[config.mk]
export PLATFORM = asap7
export DESIGN_NAME = bit_serial_adder
export DESIGN_NICKNAME = d
export VERILOG_FILES = /design/src/rtl/bit_serial_adder_pkg.sv /design/src/rtl/bit_serial_adder_fa.sv /design/src/rtl/bit_serial_adder.sv
export SDC_FILE = /design/constraint.sdc
export NUM_CORES = 1
export LEC_CHECK = 0
export BUFFER_PORTS_ARGS = -buffer_cell BUFx3_ASAP7_75t_R
export CAP_MARGIN = 20
export CORE_MARGIN = 1
export CORE_UTILIZATION = 40
export CORNER = BC
export CTS_CLUSTER_SIZE = 10
export DETAILED_ROUTE_END_ITERATION = 7
export GPL_TIMING_DRIVEN = 0
export PLACE_DENSITY_LB_ADDON = 0.12
export SLEW_MARGIN = 20
export SYNTH_ARGS = -nofsm -noshare
export SYNTH_HDL_FRONTEND = slang
export SYNTH_SLANG_ARGS = --single-unit
[constraint.sdc]
# times in ps, capacitances in fF
create_clock -name clk -period 290 [get_ports clk]
set_input_delay 14.5 -clock clk [delete_from_list [all_inputs] [get_ports clk]]
set_output_delay 14.5 -clock clk [all_outputs]
set_load 0.5 [all_outputs]
[src/rtl/bit_serial_adder_pkg.sv]
// Shared definitions for the bit-serial adder: FSM state encoding and default width.
package bit_serial_adder_pkg;

  typedef enum logic [1:0] {
    ST_IDLE = 2'd0,
    ST_RUN  = 2'd1,
    ST_DONE = 2'd2
  } state_t;

  localparam int DEFAULT_WIDTH = 8;

endpackage

[src/rtl/bit_serial_adder_fa.sv]
// One-bit full adder built from two half adders and an OR; the serial adder's only arithmetic.
module Half_Adder (
  input  logic a,
  input  logic b,
  output logic s,
  output logic c
);
  assign s = a ^ b;
  assign c = a & b;
endmodule

module full_adder_cell (
  input  logic a,
  input  logic b,
  input  logic cin,
  output logic s,
  output logic cout
);
  logic s0, c0, c1;

  Half_Adder u_ha0 (.a(a),  .b(b),   .s(s0), .c(c0));
  Half_Adder u_ha1 (.a(s0), .b(cin), .s(s),  .c(c1));

  // The two half-adder carries can never both be set, so OR completes the carry.
  assign cout = c0 | c1;
endmodule

[src/rtl/bit_serial_adder.sv]
// Bit-serial adder: one full-adder cell reused LSB first, with a start/busy/done handshake.
module bit_serial_adder
  import bit_serial_adder_pkg::*;
#(
  parameter int WIDTH = DEFAULT_WIDTH
) (
  input  logic             clk,
  input  logic             rst,
  input  logic             start,
  input  logic [WIDTH-1:0] a,
  input  logic [WIDTH-1:0] b,
  input  logic             cin,
  output logic             busy,
  output logic             done,
  output logic [WIDTH-1:0] s,
  output logic             cout
);
  localparam int CW = (WIDTH > 1) ? $clog2(WIDTH) : 1;
  localparam logic [CW-1:0] LAST = CW'(WIDTH - 1);

  state_t           state_q, state_d;
  logic [WIDTH-1:0] a_sr_q, a_sr_d;
  logic [WIDTH-1:0] b_sr_q, b_sr_d;
  logic [WIDTH-1:0] sum_sr_q, sum_sr_d;
  logic [WIDTH-1:0] s_q, s_d;
  logic             carry_q, carry_d;
  logic             cout_q, cout_d;
  logic [CW-1:0]    cnt_q, cnt_d;
  logic             fa_s, fa_c;
  logic [WIDTH-1:0] sum_shifted;

  full_adder_cell u_fa (
    .a   (a_sr_q[0]),
    .b   (b_sr_q[0]),
    .cin (carry_q),
    .s   (fa_s),
    .cout(fa_c)
  );

  // New sum bit enters at the MSB, so after WIDTH shifts bit 0 lands at the LSB.
  assign sum_shifted = {fa_s, sum_sr_q[WIDTH-1:1]};

  always_comb begin
    state_d  = state_q;
    a_sr_d   = a_sr_q;
    b_sr_d   = b_sr_q;
    sum_sr_d = sum_sr_q;
    carry_d  = carry_q;
    cnt_d    = cnt_q;
    s_d      = s_q;
    cout_d   = cout_q;
    case (state_q)
      ST_RUN: begin
        a_sr_d   = {1'b0, a_sr_q[WIDTH-1:1]};
        b_sr_d   = {1'b0, b_sr_q[WIDTH-1:1]};
        sum_sr_d = sum_shifted;
        carry_d  = fa_c;
        if (cnt_q == LAST) begin
          state_d = ST_DONE;
          s_d     = sum_shifted;
          cout_d  = fa_c;
        end else begin
          cnt_d = cnt_q + 1'b1;
        end
      end
      default: begin
        // IDLE, DONE and the unused encoding all accept a new request.
        state_d = ST_IDLE;
        if (start) begin
          state_d  = ST_RUN;
          a_sr_d   = a;
          b_sr_d   = b;
          carry_d  = cin;
          cnt_d    = '0;
          sum_sr_d = '0;
        end
      end
    endcase
  end

  always_ff @(posedge clk or posedge rst) begin
    if (rst) begin
      state_q  <= ST_IDLE;
      a_sr_q   <= '0;
      b_sr_q   <= '0;
      sum_sr_q <= '0;
      s_q      <= '0;
      carry_q  <= 1'b0;
      cout_q   <= 1'b0;
      cnt_q    <= '0;
    end else begin
      state_q  <= state_d;
      a_sr_q   <= a_sr_d;
      b_sr_q   <= b_sr_d;
      sum_sr_q <= sum_sr_d;
      s_q      <= s_d;
      carry_q  <= carry_d;
      cout_q   <= cout_d;
      cnt_q    <= cnt_d;
    end
  end

  assign busy = (state_q == ST_RUN);
  assign done = (state_q == ST_DONE);
  assign s    = s_q;
  assign cout = cout_q;

endmodule

[asap7_excerpts/config.mk]
# From asap7/config.mk (excerpt)
# A value set with ?= is a default, which the design's own settings replace.
export DONT_USE_CELLS          = *x1p*_ASAP7* *xp*_ASAP7*
export DONT_USE_CELLS          += SDF* ICG*
export PLACE_DENSITY ?= 0.60
export MIN_ROUTING_LAYER       ?= M2
export MIN_CLK_ROUTING_LAYER   ?= M4
export MAX_ROUTING_LAYER       ?= M7
[asap7_excerpts/tech.lef]
# From asap7/lef/asap7_tech_1x_201209.lef (excerpt)
LAYER M2
  TYPE ROUTING ;
  DIRECTION HORIZONTAL ;
  WIDTH 0.018 ;
  PITCH 0.045 0.036 ;
END M2
LAYER M3
  TYPE ROUTING ;
  DIRECTION VERTICAL ;
  PITCH 0.036 ;
  WIDTH 0.018 ;
END M3
LAYER M4
  TYPE ROUTING ;
  DIRECTION HORIZONTAL ;
  PITCH 0.048 ;
  WIDTH 0.024 ;
END M4
LAYER M5
  TYPE ROUTING ;
  DIRECTION VERTICAL ;
  PITCH 0.048 ;
  WIDTH 0.024 ;
END M5
LAYER M6
  TYPE ROUTING ;
  DIRECTION HORIZONTAL ;
  PITCH 0.064 ;
  WIDTH 0.032 ;
END M6
LAYER M7
  TYPE ROUTING ;
  DIRECTION VERTICAL ;
  PITCH 0.064 ;
  WIDTH 0.032 ;
  TYPE ROUTING ;
  DIRECTION VERTICAL ;
END M7
# From asap7/lef/asap7sc7p5t_28_R_1x_220121a.lef (excerpt)
SITE asap7sc7p5t
  CLASS CORE ;
  SIZE 0.054 BY 0.270 ;
END asap7sc7p5t
[asap7_excerpts/setRC.tcl]
# From asap7/setRC.tcl (excerpt)
# Resistance in kohm and capacitance in fF, per um of wire. Final timing uses extracted values instead.
set_layer_rc -layer M2 -resistance 4.62311E-02 -capacitance 1.84542E-01
set_layer_rc -layer M3 -resistance 3.63251E-02 -capacitance 1.53955E-01
set_layer_rc -layer M4 -resistance 2.03083E-02 -capacitance 1.89434E-01
set_layer_rc -layer M5 -resistance 1.93005E-02 -capacitance 1.71593E-01
set_layer_rc -layer M6 -resistance 1.18619E-02 -capacitance 1.76146E-01
set_layer_rc -layer M7 -resistance 1.25311E-02 -capacitance 1.47030E-01
set_wire_rc -signal -resistance 3.23151E-02 -capacitance 1.73323E-01
set_wire_rc -clock -resistance 5.13971E-02 -capacitance 1.44549E-01
[asap7_excerpts/cells.lib]
/* Excerpt of the cell library that the flow read, with its values unchanged. It holds, for a
   selection of cell families, the type with the most instances after synthesis of the first run. It
   also covers part of the worst setup path after synthesis of the first run. Some of that path's
   arcs have their delay table, with only the index points near the path's slews and loads. Of an
   arc's conditions, only those that set its delay on the path are kept. Units and nominal
   conditions, the same in each file, are given once. Other cells, attributes and tables are
   omitted. */
/* asap7/lib/NLDM/asap7sc7p5t_AO_RVT_FF_nldm_211120.lib.gz */
library (asap7sc7p5t_AO_RVT_FF_nldm_211120) {
  delay_model : table_lookup;
  capacitive_load_unit (1,ff);
  leakage_power_unit : "1pW";
  time_unit : "1ps";
  voltage_unit : "1V";
  input_threshold_pct_fall : 50;
  input_threshold_pct_rise : 50;
  nom_temperature : 0;
  nom_voltage : 0.77;
  output_threshold_pct_fall : 50;
  output_threshold_pct_rise : 50;
  slew_lower_threshold_pct_fall : 10;
  slew_lower_threshold_pct_rise : 10;
  slew_upper_threshold_pct_fall : 90;
  slew_upper_threshold_pct_rise : 90;
  operating_conditions (PVT_0P77V_0C) {
    process : 1;
    temperature : 0;
    voltage : 0.77;
  }
  lu_table_template (delay_template_7x7_x1) {
    variable_1 : input_net_transition;
    variable_2 : total_output_net_capacitance;
  }
  cell (AO221x1_ASAP7_75t_R) {
    area : 0.1458;
    leakage_power () {
      value : 77.6341;
    }
    pin (Y) {
      direction : output;
      function : "(A1 * A2) + (B1 * B2) + (C)";
      timing () {
        related_pin : "A1";
        timing_sense : positive_unate;
        timing_type : combinational;
        when : "(A2 * !B1 * !B2 * !C)";
        cell_rise (delay_template_7x7_x1) {
          index_1 ("20, 40, 80");
          index_2 ("0.72, 1.44");
          values ( \
            "24.2668, 26.8135", \
            "29.4002, 31.9914", \
            "36.5042, 39.1079" \
          );
        }
      }
    }
    pin (A1) {
      direction : input;
      capacitance : 0.524398;
    }
    pin (A2) {
      direction : input;
      capacitance : 0.490212;
    }
    pin (B1) {
      direction : input;
      capacitance : 0.570435;
    }
    pin (B2) {
      direction : input;
      capacitance : 0.537586;
    }
    pin (C) {
      direction : input;
      capacitance : 0.534412;
    }
  }
}
/* asap7/lib/NLDM/asap7sc7p5t_INVBUF_RVT_FF_nldm_220122.lib.gz */
library (asap7sc7p5t_INVBUF_RVT_FF_nldm_211120) {
  lu_table_template (delay_template_7x7_x1) {
    variable_1 : input_net_transition;
    variable_2 : total_output_net_capacitance;
  }
  cell (BUFx2_ASAP7_75t_R) {
    area : 0.0729;
    pin (Y) {
      direction : output;
      function : "A";
      timing () {
        related_pin : "A";
        timing_sense : positive_unate;
        timing_type : combinational;
        cell_rise (delay_template_7x7_x1) {
          index_1 ("10, 20");
          index_2 ("2.88, 5.76, 11.52");
          values ( \
            "16.6819, 20.7855, 28.5441", \
            "19.4002, 23.4934, 31.2509" \
          );
        }
      }
    }
    pin (A) {
      direction : input;
      capacitance : 0.577042;
    }
  }
  cell (INVx1_ASAP7_75t_R) {
    area : 0.04374;
    leakage_power () {
      value : 32.6162;
    }
    pin (Y) {
      direction : output;
      function : "!A";
    }
    pin (A) {
      direction : input;
      capacitance : 0.683716;
    }
  }
  cell (INVx3_ASAP7_75t_R) {
    area : 0.0729;
    pin (Y) {
      direction : output;
      function : "!A";
      timing () {
        related_pin : "A";
        timing_sense : negative_unate;
        timing_type : combinational;
        cell_rise (delay_template_7x7_x1) {
          index_1 ("20, 40, 80");
          index_2 ("2.88, 5.76");
          values ( \
            "9.47072, 13.0249", \
            "12.661, 17.4437", \
            "17.0005, 23.4641" \
          );
        }
      }
    }
    pin (A) {
      direction : input;
      capacitance : 1.95945;
    }
  }
}
/* asap7/lib/NLDM/asap7sc7p5t_OA_RVT_FF_nldm_211120.lib.gz */
library (asap7sc7p5t_OA_RVT_FF_nldm_211120) {
  lu_table_template (delay_template_7x7_x1) {
    variable_1 : input_net_transition;
    variable_2 : total_output_net_capacitance;
  }
  cell (OA21x2_ASAP7_75t_R) {
    area : 0.10206;
    leakage_power () {
      value : 118.393;
    }
    pin (Y) {
      direction : output;
      function : "(A1 * B) + (A2 * B)";
      timing () {
        related_pin : "B";
        timing_sense : positive_unate;
        timing_type : combinational;
        when : "(A1 * !A2)";
        cell_rise (delay_template_7x7_x1) {
          index_1 ("5, 10");
          index_2 ("1.44, 2.88");
          values ( \
            "16.2206, 18.7715", \
            "17.1387, 19.688" \
          );
        }
      }
    }
    pin (A1) {
      direction : input;
      capacitance : 0.618357;
    }
    pin (A2) {
      direction : input;
      capacitance : 0.64849;
    }
    pin (B) {
      direction : input;
      capacitance : 0.636321;
    }
  }
}
/* asap7/lib/NLDM/asap7sc7p5t_SIMPLE_RVT_FF_nldm_211120.lib.gz */
library (asap7sc7p5t_SIMPLE_RVT_FF_nldm_250407) {
  cell (NOR2x1_ASAP7_75t_R) {
    area : 0.08748;
    cell_leakage_power : 45.8729;
    leakage_power () {
      value : 45.8729;
    }
    pin (Y) {
      direction : output;
      function : "(!A * !B)";
    }
    pin (A) {
      direction : input;
      capacitance : 1.08944;
    }
    pin (B) {
      direction : input;
      capacitance : 1.10419;
    }
  }
}
/* asap7/lib/NLDM/asap7sc7p5t_SEQ_RVT_FF_nldm_220123.lib */
library (asap7sc7p5t_SEQ_RVT_FF_nldm_220123) {
  lu_table_template (delay_template_7x7) {
    variable_1 : input_net_transition;
    variable_2 : total_output_net_capacitance;
  }
  cell (DFFASRHQNx1_ASAP7_75t_R) {
    area : 0.37908;
    leakage_power () {
      value : 190.671;
    }
    pin (QN) {
      direction : output;
      function : "IQN";
      timing () {
        related_pin : "CLK";
        timing_sense : non_unate;
        timing_type : rising_edge;
        cell_fall (delay_template_7x7) {
          index_1 ("5, 10, 20");
          index_2 ("2.88, 5.76");
          values ( \
            "46.7566, 56.3899", \
            "48.2945, 57.9249", \
            "51.0991, 60.73" \
          );
        }
      }
    }
    pin (CLK) {
      direction : input;
      capacitance : 0.503152;
    }
    pin (D) {
      direction : input;
      capacitance : 0.623429;
    }
    pin (RESETN) {
      direction : input;
      capacitance : 0.802909;
    }
    pin (SETN) {
      direction : input;
      capacitance : 1.16446;
    }
    ff (IQN,IQNN) {
      clear : "!SETN";
      clocked_on : "CLK";
      next_state : "!D";
      preset : "!RESETN";
    }
  }
}
* Word-level counts from Yosys, hierarchy flattened
Index checks and enable logic that the tools add are counted.
** Cells by class
- Reductions and logical operators :: 3
- Equality and inequality tests :: 5
- Bitwise logic cells :: 5
- Muxes and demuxes :: 14
- Add/subtract/negate cells :: 1
** Operators by type and width (number)
- $mux W8 :: 6
- $mux W3 :: 3
- $mux W2 :: 2
- $reduce_and A2 Y1 :: 2
- $add A3 B1 Y3 const B :: 1
- $eq A3 B3 Y1 const B :: 1
- $mux W1 :: 3
- $and A1 B1 Y1 :: 2
- $eq A2 B1 Y1 const B :: 1
- $eq A2 B2 Y1 const B :: 1
- $ne A2 B1 Y1 const B :: 1
- $ne A2 B2 Y1 const B :: 1
- $reduce_bool A2 Y1 :: 1
- $xor A1 B1 Y1 :: 2
- $or A1 B1 Y1 :: 1
** Word-level totals
- Register bits :: 39
- Input bits :: 20

* Longest topological paths before layout
Gate-level depths: netlist of the first run.
- Depth after elaboration :: 4
- Mapped depth :: 5
- Depth with buffers taken out :: 5

* By module
Synthesis of the first run repeated with hierarchy kept, for this count alone.
** Second synthesis, totals
- Cells, all modules :: 203
- Area total of the unflattened synthesis :: 29.583 um^2
** Modules (own cells, without submodules)
- bit_serial_adder :: cells each 198, area an instance 28.883 um^2, seq. area each 14.405 um^2, times used 1
- Half_Adder :: cells each 2, area an instance 0.262 um^2, seq. area each 0.000 um^2, times used 2
- full_adder_cell :: cells each 1, area an instance 0.175 um^2, seq. area each 0.000 um^2, times used 1

* Least setup slack after synthesis of the first run
OpenSTA, ideal clock, no wires.
- Path kind :: reg2reg
- From :: register state_q[0]
- To :: register b_sr_q[0]
- Data required time :: 275.4 ps
- Library setup time :: 14.6 ps
- Cell stages (with the launch flop) :: 5
- Path slack :: 145.7 ps
- Data arrival time :: 129.7 ps
- Cells stage by stage :: DFFASRHQNx1 > INVx3 > BUFx2 > AO221x1 > OA21x2
** On the way
- Longest elaborated chain between the ends :: 2
** Ends and longest elaborated chain
- start: declaration :: RTL line bit_serial_adder.sv:21 : state_t state_q, state_d;
- start signal: assignment :: RTL line bit_serial_adder.sv:92 : state_q <= state_d;
- $eq A2 B1 Y1 (*) :: RTL line bit_serial_adder.sv:52 : case (state_q)
- $mux W8 / $reduce_bool A2 Y1 (equally long branches)
- end signal: assignment :: RTL line bit_serial_adder.sv:94 : b_sr_q <= b_sr_d;
- end: declaration :: RTL line bit_serial_adder.sv:23 : logic [WIDTH-1:0] b_sr_q, b_sr_d;
Mark *: on every way between the ends. The rest lies on a longest branch, timed or not.
A chain may end at the register's enable or synchronous reset.

* Worst setup path after layout of the first run
- From :: register state_q[0]
- To :: output busy
** On the way
- Longest elaborated chain between the ends :: 1
** Ends and longest elaborated chain
- $eq A2 B1 Y1 :: RTL line bit_serial_adder.sv:103 : assign busy = (state_q == ST_RUN);
- end: declaration :: RTL line bit_serial_adder.sv:13 : output logic busy,
No other way between the ends.

* Use of the excerpt's cells after synthesis of the first run
** Cells by type
- INVx1 :: number 40, total area 1.750 um^2
- DFFASRHQNx1 :: number 38, total area 14.405 um^2
- OA21x2 :: number 25, total area 2.552 um^2
- NOR2x1 :: number 23, total area 2.012 um^2
- AO221x1 :: number 15, total area 2.187 um^2
- BUFx2 :: number 8, total area 0.583 um^2
- INVx3 :: number 1, total area 0.073 um^2
- types not in the excerpt (17) :: number 51, total area 5.642 um^2
- total :: number 201, total area 29.204 um^2

* Cell delays on the worst setup path before layout of the first run
OpenSTA, ideal clock, no wires.
** Launch
- Path kind :: reg2reg
- Launch clock arrival :: 0.0 ps
** Arc by arc
- DFFASRHQNx1 :: arc CLK to QN, transitions rise to fall, input slew 0.0 ps, fanout 5, output load 4.35 fF, cell delay 50.1 ps, arrival at the output 50.1 ps
- INVx3 :: arc A to Y, transitions fall to rise, input slew 33.8 ps, fanout 8, output load 5.38 fF, cell delay 15.5 ps, arrival at the output 65.6 ps
- BUFx2 :: arc A to Y, transitions rise to rise, input slew 18.9 ps, fanout 10, output load 6.36 fF, cell delay 24.0 ps, arrival at the output 89.6 ps
- AO221x1 :: arc A1 to Y, transitions rise to rise, input slew 21.9 ps, fanout 1, output load 0.64 fF, cell delay 24.5 ps, arrival at the output 114.1 ps
- OA21x2 :: arc B to Y, transitions rise to rise, input slew 9.4 ps, fanout 1, output load 0.62 fF, cell delay 15.6 ps, arrival at the output 129.7 ps
** At the end point
- Data arrival time :: 129.7 ps
- Data required time :: 275.4 ps
- Path slack :: 145.7 ps

==> results.cfg, run 1 <==
[floorplanning]
fp.dieW_um = 10.5
rows = 31
core_area_um2 = 71.0
initial_core_util = 0.412
io_pins = 31
fp.dieH_um = 10.5
die_area_um2 = 111

[run_status]
status = completed

[logic_synthesis]
yosysTopAreaCellShare = 0.493
async_flop_share = 1.00
syn_avg_cell_area_um2 = 0.145
yosysSeqAreaShare = 0.493
synth_cell_types = 24
synth_ff_type = DFFASRHQNx1
ys_ff_latch = 38
synth_cells = 201
synth_area_leaders = DFFASRHQNx1, OA21x2, AO221x1, NOR2x1, INVx1
synth_area_um2 = 29.2
yosysWarnings = 1
yosysTopAreaCell = DFFASRHQNx1

[detailed_routing]
firstDrtPassIters = 4
drc = 0
viasPerCell = 6.08
num_vias = 2177
post_drt_wl_per_cell_um = 1.60
ant_nets = 0
wl_um = 572
drt_iter0_drc = 61

[sta]
skew_ps = 3.49
rsz0062_at_grt = false
setup_tns_ps = 0
setup_violations = 0
tightest_slew_ps = 75.8
min_period_over_period = 0.703
maxSlewViolCount = 0
finalHoldViolations = 0
relSlewSlack = 0.763
period_minus_slack_ps = 204
max_freq_ghz = 4.91

[power]
power_leakage_uw = 0.0171
intPower_uw = 696
comb_power_share = 0.534
switching_share = 0.350
ir_drop_uv = 4840
clkPwrFrac = 0.087
switching_power_uw = 375
powerDensity_nw_per_um2 = 28500
seqPwrFrac = 0.379

[final_layout]
final_common_cell = INVx1
diodes = 0
final_cell_area_um2 = 37.5
drive_gt1_frac = 0.372
syn2layout_area_growth_pct = 28.5
fin_nets = 317
fillers = 406
mostFrequentLayoutCells = INVx1, DFFASRHQNx1, TIEHIx1

[clock_network]
clk-insertion-delay-late_ps = 39
postCtsSetupRepairBufs = 0
htreeDepth = 2
postCtsHoldBufs = 19
post_cts_resized = 0
clockBufferDepth = 2
tritoncts = done
numClockSinks = 38
cts_made_buffers = 5
clk_pin_slew_ps = 24
cts_root_buffer = BUFx2

[worst_hold_path]
whs_path_depth = 3
holdPathEnd = a_sr_q[7]$_DFFE_PP0P_
min_path_type = in2reg
min-delay-start = a[7]

[critical_path]
crit_type = reg2out
critical_path_arrival_ps = 189
cp-start-kind = flip-flop
worstSetupEndpointType = primary output
r2r_end = a_sr_q[2]$_DFFE_PP0P_
worstPathRequired_ps = 276
worst_r2r_path_depth = 4
worst-r2r-setup-slack_ps = 129
worstReg2RegStart = state_q[0]$_DFFE_PP0P_
path_max_fanout = 10

[global_routing]
grt_pass1_wl_um = 935
grt_start_max_net_pins = 17
grt_overflow_total = 0
track_usage = 0.0660
grt_pass1_vias = 2064

[place]
place_congestion = 0.503
place.port_buffers = 30
place_area_um2 = 35.6
dpl.hpwl_um = 398

[job]
maxCapViolCount = 0
how the worst max path moves through the flow:
stage	start	endpoint	slack [ps]	cells after the start
after detailed placement	state_q[0]$_DFFE_PP0P_	busy	131	5
final	state_q[0]$_DFFE_PP0P_	busy	86	5
after global routing	state_q[0]$_DFFE_PP0P_	busy	76	5
after CTS	state_q[0]$_DFFE_PP0P_	busy	86	5
after global placement	state_q[0]$_DFFE_PP0P_	busy	132	5
after floorplan	state_q[0]$_DFFE_PP0P_	b_sr_q[0]$_DFFE_PP0P_	146	4
metrics by stage:
stage | std cells | total power (uW) | utilization | hold WS (ps) | worst slack [ps]
5_1_grt | 358 | 1110 | 0.529 | 0.453 | 76.5
3_5_place_dp | 332 | 978 | 0.502 | 31.0 | 131
4_1_cts | 358 | 1080 | 0.529 | 2.62 | 85.9
6_report | 358 | 1070 | 0.529 | 3.47 | 86.2
3_3_place_gp | 330 | 974 | 0.497 | 35.5 | 132
2_1_floorplan | 238 | 876 | - | 24.6 | 146
synth_stat cells (2+ instances only):
cell	count
INVx1	40
DFFASRHQNx1	38
OA21x2	25
NOR2x1	23
AO221x1	15
OR5x1	9
AND3x1	8
AO21x1	8
BUFx2	8
BUFx6f	6
NAND2x1	3
OA211x2	3
BUFx3	2
INVx2	2
OR3x1	2
per-layer routing:
metal / routed length, um / part of all wire / GRT usage
M7: 0 / 0 / 0
M6: 0 / 0 / 0
M5: 23 / 0.040 / 0.0236
M4: 40 / 0.070 / 0.0219
M3: 277 / 0.48 / 0.128
M2: 230 / 0.40 / 0.150
power by group through the flow:
stage / Clock [uW] / Combinational (uW) / Sequential, uW
after floorplan: 0 / 470 / 406
after global placement: 0 / 562 / 412
after detailed placement: 0 / 566 / 412
after CTS: 95.8 / 573 / 406
after global routing: 102 / 599 / 412
final: 93.5 / 572 / 406
kinds of logic after synthesis:
kind of cell / share of synthesized area
and+or+nand+nor: 0.160
other: 0.00150
adders and majority gates: 0.00699
xor gates and xnor gates: 0.00549
AOI/OAI and AO/OA: 0.211
DFF: 0.493
buffers and inverters: 0.122
flip-flops by register name, summed over array words and instances (netlist names):
signal and cells:
a_sr_q 8, b_sr_q 8, s 8, sum_sr_q 7, cnt_q 3, state_q 2
carry_q 1, cout 1
worst max-delay path, stage by stage, from the launching register on:
cell and delay, ps:
DFFASRHQNx1 58, INVx3 16, NAND2x1 32, BUFx6f 24, INVx1 7, BUFx3 12
cell type report:
class	count	area, um2	area share
Clock buffer	7	0.510	0.0136
Timing Repair Buffer	51	4.39	0.117
Tie cell	38	1.66	0.0443
Inverter	43	1.94	0.0517
Tap cell	62	1.81	0.0482
Multi-Input combinational cell	103	11.2	0.298
Sequential cell	38	14.4	0.384
Buffer	16	1.63	0.0435
Power figures use the tool's default switching activity.
==> run 2: changes to the inputs <==
- ABC_AREA: not set -> 1
- clock period: 290 -> 170 ps (I/O delays scaled with it)
==> run 2 against run 1 <==
Worst hold slack got worse by 1.9 ps. Die area increased by 0.86%. Largest cell class unchanged. Area after synthesis increased by 1.0%. Clock power increased by 89%. Sequential power increased by 51%. Critical path type is now reg2reg.
==> results.cfg, run 2 <==
[final_layout]
final_common_cell = BUFx2
fin_nets = 340
drive_gt1_frac = 0.422
syn2layout_area_growth_pct = 36.2
mostFrequentLayoutCells = BUFx2, DFFASRHQNx1, TIEHIx1
diodes = 0

[place]
dpl.hpwl_um = 357
place_congestion = 0.514
place.port_buffers = 30

[floorplanning]
die_area_um2 = 112
fp.dieH_um = 10.6
initial_core_util = 0.413
fp.dieW_um = 10.6
rows = 31
core_area_um2 = 71.4
io_pins = 31

[logic_synthesis]
ys_ff_latch = 38
syn_avg_cell_area_um2 = 0.152
yosysSeqAreaShare = 0.488
synthTopCellsByCount = DFFASRHQNx1, NAND2x1, INVx1
synth_ff_type = DFFASRHQNx1
async_flop_share = 1.00
yosysWarnings = 1
synth_cell_types = 23
synthMostInstantiatedCell = DFFASRHQNx1
synth_cells = 194
yosysTopAreaCellShare = 0.488
synth_area_leaders = DFFASRHQNx1, NAND2x1, OAI21x1, NOR2x1, NOR2x2
synth_area_um2 = 29.5
yosysTopAreaCell = DFFASRHQNx1

[critical_path]
crit_type = reg2reg
worstPathRequired_ps = 198
path_max_fanout = 9
worstSetupEndpointType = flip-flop
critical_path_arrival_ps = 193
cp-start-kind = flip-flop

[global_routing]
grt_overflow_total = 0
track_usage = 0.0615
grt_pass1_wl_um = 873
grt_pass1_vias = 1949
grt_start_max_net_pins = 19

[sta]
setup_tns_ps = 0
rsz0062_at_grt = false
setup_violations = 0
relSlewSlack = 0.757
maxSlewViolCount = 0
period_minus_slack_ps = 165
tightest_slew_ps = 77.6
min_period_over_period = 0.970
finalHoldViolations = 0
skew_ps = 3.32
hold_slack_ps = 1.56
max_freq_ghz = 6.06

[clock_network]
cts_root_buffer = BUFx2
cts_made_buffers = 5
clk-insertion-delay-late_ps = 40
tritoncts = done
numClockSinks = 38
clk_pin_slew_ps = 28
htreeDepth = 2
clockBufferDepth = 2

[power]
power_leakage_uw = 0.0203
powerDensity_nw_per_um2 = 42600
ir_drop_uv = 10600

[detailed_routing]
wl_um = 510
post_drt_wl_per_cell_um = 1.34
drt_iter0_drc = 38
ant_nets = 0
num_vias = 2001
firstDrtPassIters = 3
viasPerCell = 5.24
drc = 0

[worst_hold_path]
min_path_type = in2async

[run_status]
status = completed

[job]
maxCapViolCount = 0
==> run 2: metrics by stage <==
step,instance area (um2),std cells,setup WS [ps],util,total power (uW)
after floorplan,31.1,231,11.9,-,1360
after global placement,35.6,323,-0.607,0.498,1500
after detailed placement,35.9,325,-0.896,0.503,1510
after CTS,40.2,382,2.94,0.563,1720
after global routing,40.2,382,0.346,0.563,1780
final,40.2,382,5.08,0.563,1710
==> run 2: power by group <==
group          switching, uW  total [uW]  internal, uW
clock network            126         177          51.3
logic                    502         919           418
registers                108         614           506
==> run 2: cell type report <==
cell class	instances	area [um2]
Tap cell	62	1.81
Inverter	26	1.28
Clock inverter	3	0.248
Sequential cell	38	14.4
Fill cell	415	31.2
Multi-Input combinational cell	121	12.7
Clock buffer	5	0.365
Timing Repair Buffer	81	6.65
Tie cell	38	1.66
Buffer	8	1.11
==> run 2: what timing repair did <==
| item | CTS | global route |
|---|---|---|
| setup buffers | 1 | 0 |
| setup endpoints to repair | 9 | 12 |
| resized for setup | 0 | 2 |
| pin swaps | 0 | 1 |
| hold buffers | 48 | 0 |
| hold endpoints to repair | 30 | 0 |
==> run 2: worst max-delay path, cell delays in order, from the launching register on <==
cell         delay [ps]
DFFASRHQNx1          54
INVx3                18
OA21x2               20
BUFx2                25
AOI21x1              11
NAND2x1               8
BUFx2                13
==> run 2: kinds of logic (layout without fill, tap and decap cells) <==
| family | count (synthesis) | count (layout) | share of synthesized area |
|---|---|---|---|
| DFF | 38 | 38 | 0.488 |
| xor gates and xnor gates | 1 | 1 | 0.00543 |
| adders and majority gates | 1 | 1 | 0.00692 |
| other | 1 | 38 | 0.00148 |
| buffers and inverters | 34 | 123 | 0.0815 |
| AOI/OAI and AO/OA | 46 | 46 | 0.172 |
| and+or+nand+nor | 73 | 73 | 0.245 |
==> run 2: worst paths after layout <==
check | to | startpoint | cells past startpoint | slack (ps)
worst max-delay path | a_sr_q[6]$_DFFE_PP0P_ | state_q[1]$_DFFE_PP0P_ | 6 | 5
min in group clk | a_sr_q[3]$_DFFE_PP0P_ | a[3] | 5 | 2
max in group asynchronous | a_sr_q[3]$_DFFE_PP0P_ | rst | 5 | 108
worst min-delay path | sum_sr_q[1]$_DFFE_PP0P_ | rst | 4 | 2
worst min register to register | s[1]$_DFFE_PP0P_ | s[1]$_DFFE_PP0P_ | 1 | 38
worst max register to register | a_sr_q[6]$_DFFE_PP0P_ | state_q[1]$_DFFE_PP0P_ | 6 | 5
==> run 2: layer usage <==
metal	vias up	wire length, um	track usage
M1	805	-	-
M2	1121	205	0.135
M3	51	258	0.123
M4	24	24	0.0189
M5	0	22	0.0238
M6	0	0	0
M7	-	0	0
==> run 3: changes to the inputs <==
- GPL_TIMING_DRIVEN: 0 -> not set
==> run 3 against run 2 <==
Power is 1.7% higher. Routed wire length is 4.3% lower. Critical endpoint is now b_sr_q[3]$_DFFE_PP0P_. Die area stayed put. Clock power is 27% higher. Worst hold slack better by 0.22 ps. Cell count is 2.6% lower. Sequential cell count stayed put. Non-clock buffer count is 10 lower. Combinational power is 2.8% lower.
==> results.cfg, run 3 (synthesis results as in run 2) <==
[clock_network]
clk-insertion-delay-late_ps = 38
clk_pin_slew_ps = 25
htreeDepth = 2
cts_made_buffers = 5
numClockSinks = 38
post_cts_resized = 0
clockBufferDepth = 2
tritoncts = done
cts_root_buffer = BUFx2

[global_routing]
grt_start_max_net_pins = 39
grt_overflow_total = 0
track_usage = 0.0597
grt_pass1_vias = 1993
grt_pass1_wl_um = 862

[floorplanning]
die_area_um2 = 112
fp.dieW_um = 10.6
io_pins = 31
fp.dieH_um = 10.6
core_area_um2 = 71.4
rows = 31
initial_core_util = 0.413

[detailed_routing]
drc = 0
post_drt_wl_per_cell_um = 1.31
firstDrtPassIters = 2
ant_nets = 0
num_vias = 1993
viasPerCell = 5.36
drt_iter0_drc = 22
wl_um = 488

[sta]
setup_violations = 0
tightest_slew_ps = 91.0
max_freq_ghz = 6.14
skew_ps = 3.32
relSlewSlack = 0.716
finalHoldViolations = 0
hold_slack_ps = 1.78
setup_tns_ps = 0
maxSlewViolCount = 0
min_period_over_period = 0.957
rsz0062_at_grt = false
period_minus_slack_ps = 163

[critical_path]
crit_type = reg2reg
critPathTopFamily = buffers and inverters
path_max_fanout = 20
worstSetupEndpointType = flip-flop
path_cells = BUFx6f -> INVx8 -> AOI21x1 -> INVx2 -> BUFx6f -> OR2x2 -> NAND2x1
worst-path-buf-inv = 4
cpMostUsedCell = BUFx6f
critical_path_arrival_ps = 188
cp_slowest_cell = DFFASRHQNx1
cp-start-kind = flip-flop
critPathMaxStageDelay_ps = 49
worstPathRequired_ps = 195

[final_layout]
diodes = 0
syn2layout_area_growth_pct = 33.0
final_cells = 372
mostFrequentLayoutCells = BUFx2, DFFASRHQNx1, TIEHIx1
fin_nets = 330
final_common_cell = BUFx2
drive_gt1_frac = 0.403

[power]
power_leakage_uw = 0.0195
clkPwrFrac = 0.129
switching_power_uw = 716
powerDensity_nw_per_um2 = 44300
comb_power_share = 0.514
seqPwrFrac = 0.358
power_uw = 1740
ir_drop_uv = 8300
switching_share = 0.412
intPower_uw = 1020

[job]
maxCapViolCount = 0

[place]
place.port_buffers = 30
dpl.hpwl_um = 336
place_inst = 325
place_congestion = 0.514

[run_status]
status = completed

[worst_hold_path]
min_path_type = in2async
==> run 3: tightest hold or removal path, cell delays in order <==
cell   delay, ps
BUFx2         10
BUFx3         11
INVx1          5
BUFx3         35
==> run 3: what timing repair did <==
item                                    4_1_cts  5_1_grt
setup buffers                                 1        0
endpoints found under the hold margin        56        4
hold buffers                                 34        4
endpoints found under the setup margin        1        0
==> run 3: final cells by class <==
type,count,area (um2)
multi-input combinational,121,12.7
timing repair buffer,79,6.59
fill,405,32.2
inverter,26,1.27
tap,62,1.81
tie,38,1.66
clock buffer,8,0.846
sequential,38,14.4
==> run 3: metrics by stage <==
stage	setup WS, ps	area [um2]	utilization
after global placement	13.2	35.5	0.497
after detailed placement	12.8	35.5	0.497
after CTS	6.66	38.9	0.545
after global routing	0.555	39.2	0.549
after floorplan	11.9	31.1	-
final	7.26	39.2	0.549
==> run 3: power groups by stage <==
stage / registers (uW) / logic [uW] / clock network [uW]
3_5_place_dp: 638 / 859 / 0
5_1_grt: 633 / 939 / 238
2_1_floorplan: 620 / 745 / 0
4_1_cts: 624 / 898 / 227
3_3_place_gp: 638 / 854 / 0
6_report: 622 / 893 / 224
==> run 3: worst paths after layout <==
| check | from | to | slack, ps | cells past startpoint |
|---|---|---|---|---|
| min in group clk | a[4] | a_sr_q[4]$_DFFE_PP0P_ | 3 | 5 |
| min reg2reg | cout$_DFFE_PP0P_ | cout$_DFFE_PP0P_ | 38 | 1 |
| max | state_q[0]$_DFFE_PP0P_ | b_sr_q[3]$_DFFE_PP0P_ | 7 | 7 |
| max reg2reg | state_q[0]$_DFFE_PP0P_ | b_sr_q[3]$_DFFE_PP0P_ | 7 | 7 |
| min | rst | s[1]$_DFFE_PP0P_ | 2 | 4 |
| max in group asynchronous | rst | a_sr_q[1]$_DFFE_PP0P_ | 141 | 4 |
==> run 3: per-layer routing <==
metal | vias up | track usage | wire [um]
M1 | 785 | - | -
M5 | 0 | 0.0204 | 18
M7 | - | 0 | 0
M6 | 0 | 0 | 0
M3 | 79 | 0.120 | 242
M4 | 25 | 0.0243 | 32
M2 | 1104 | 0.128 | 195
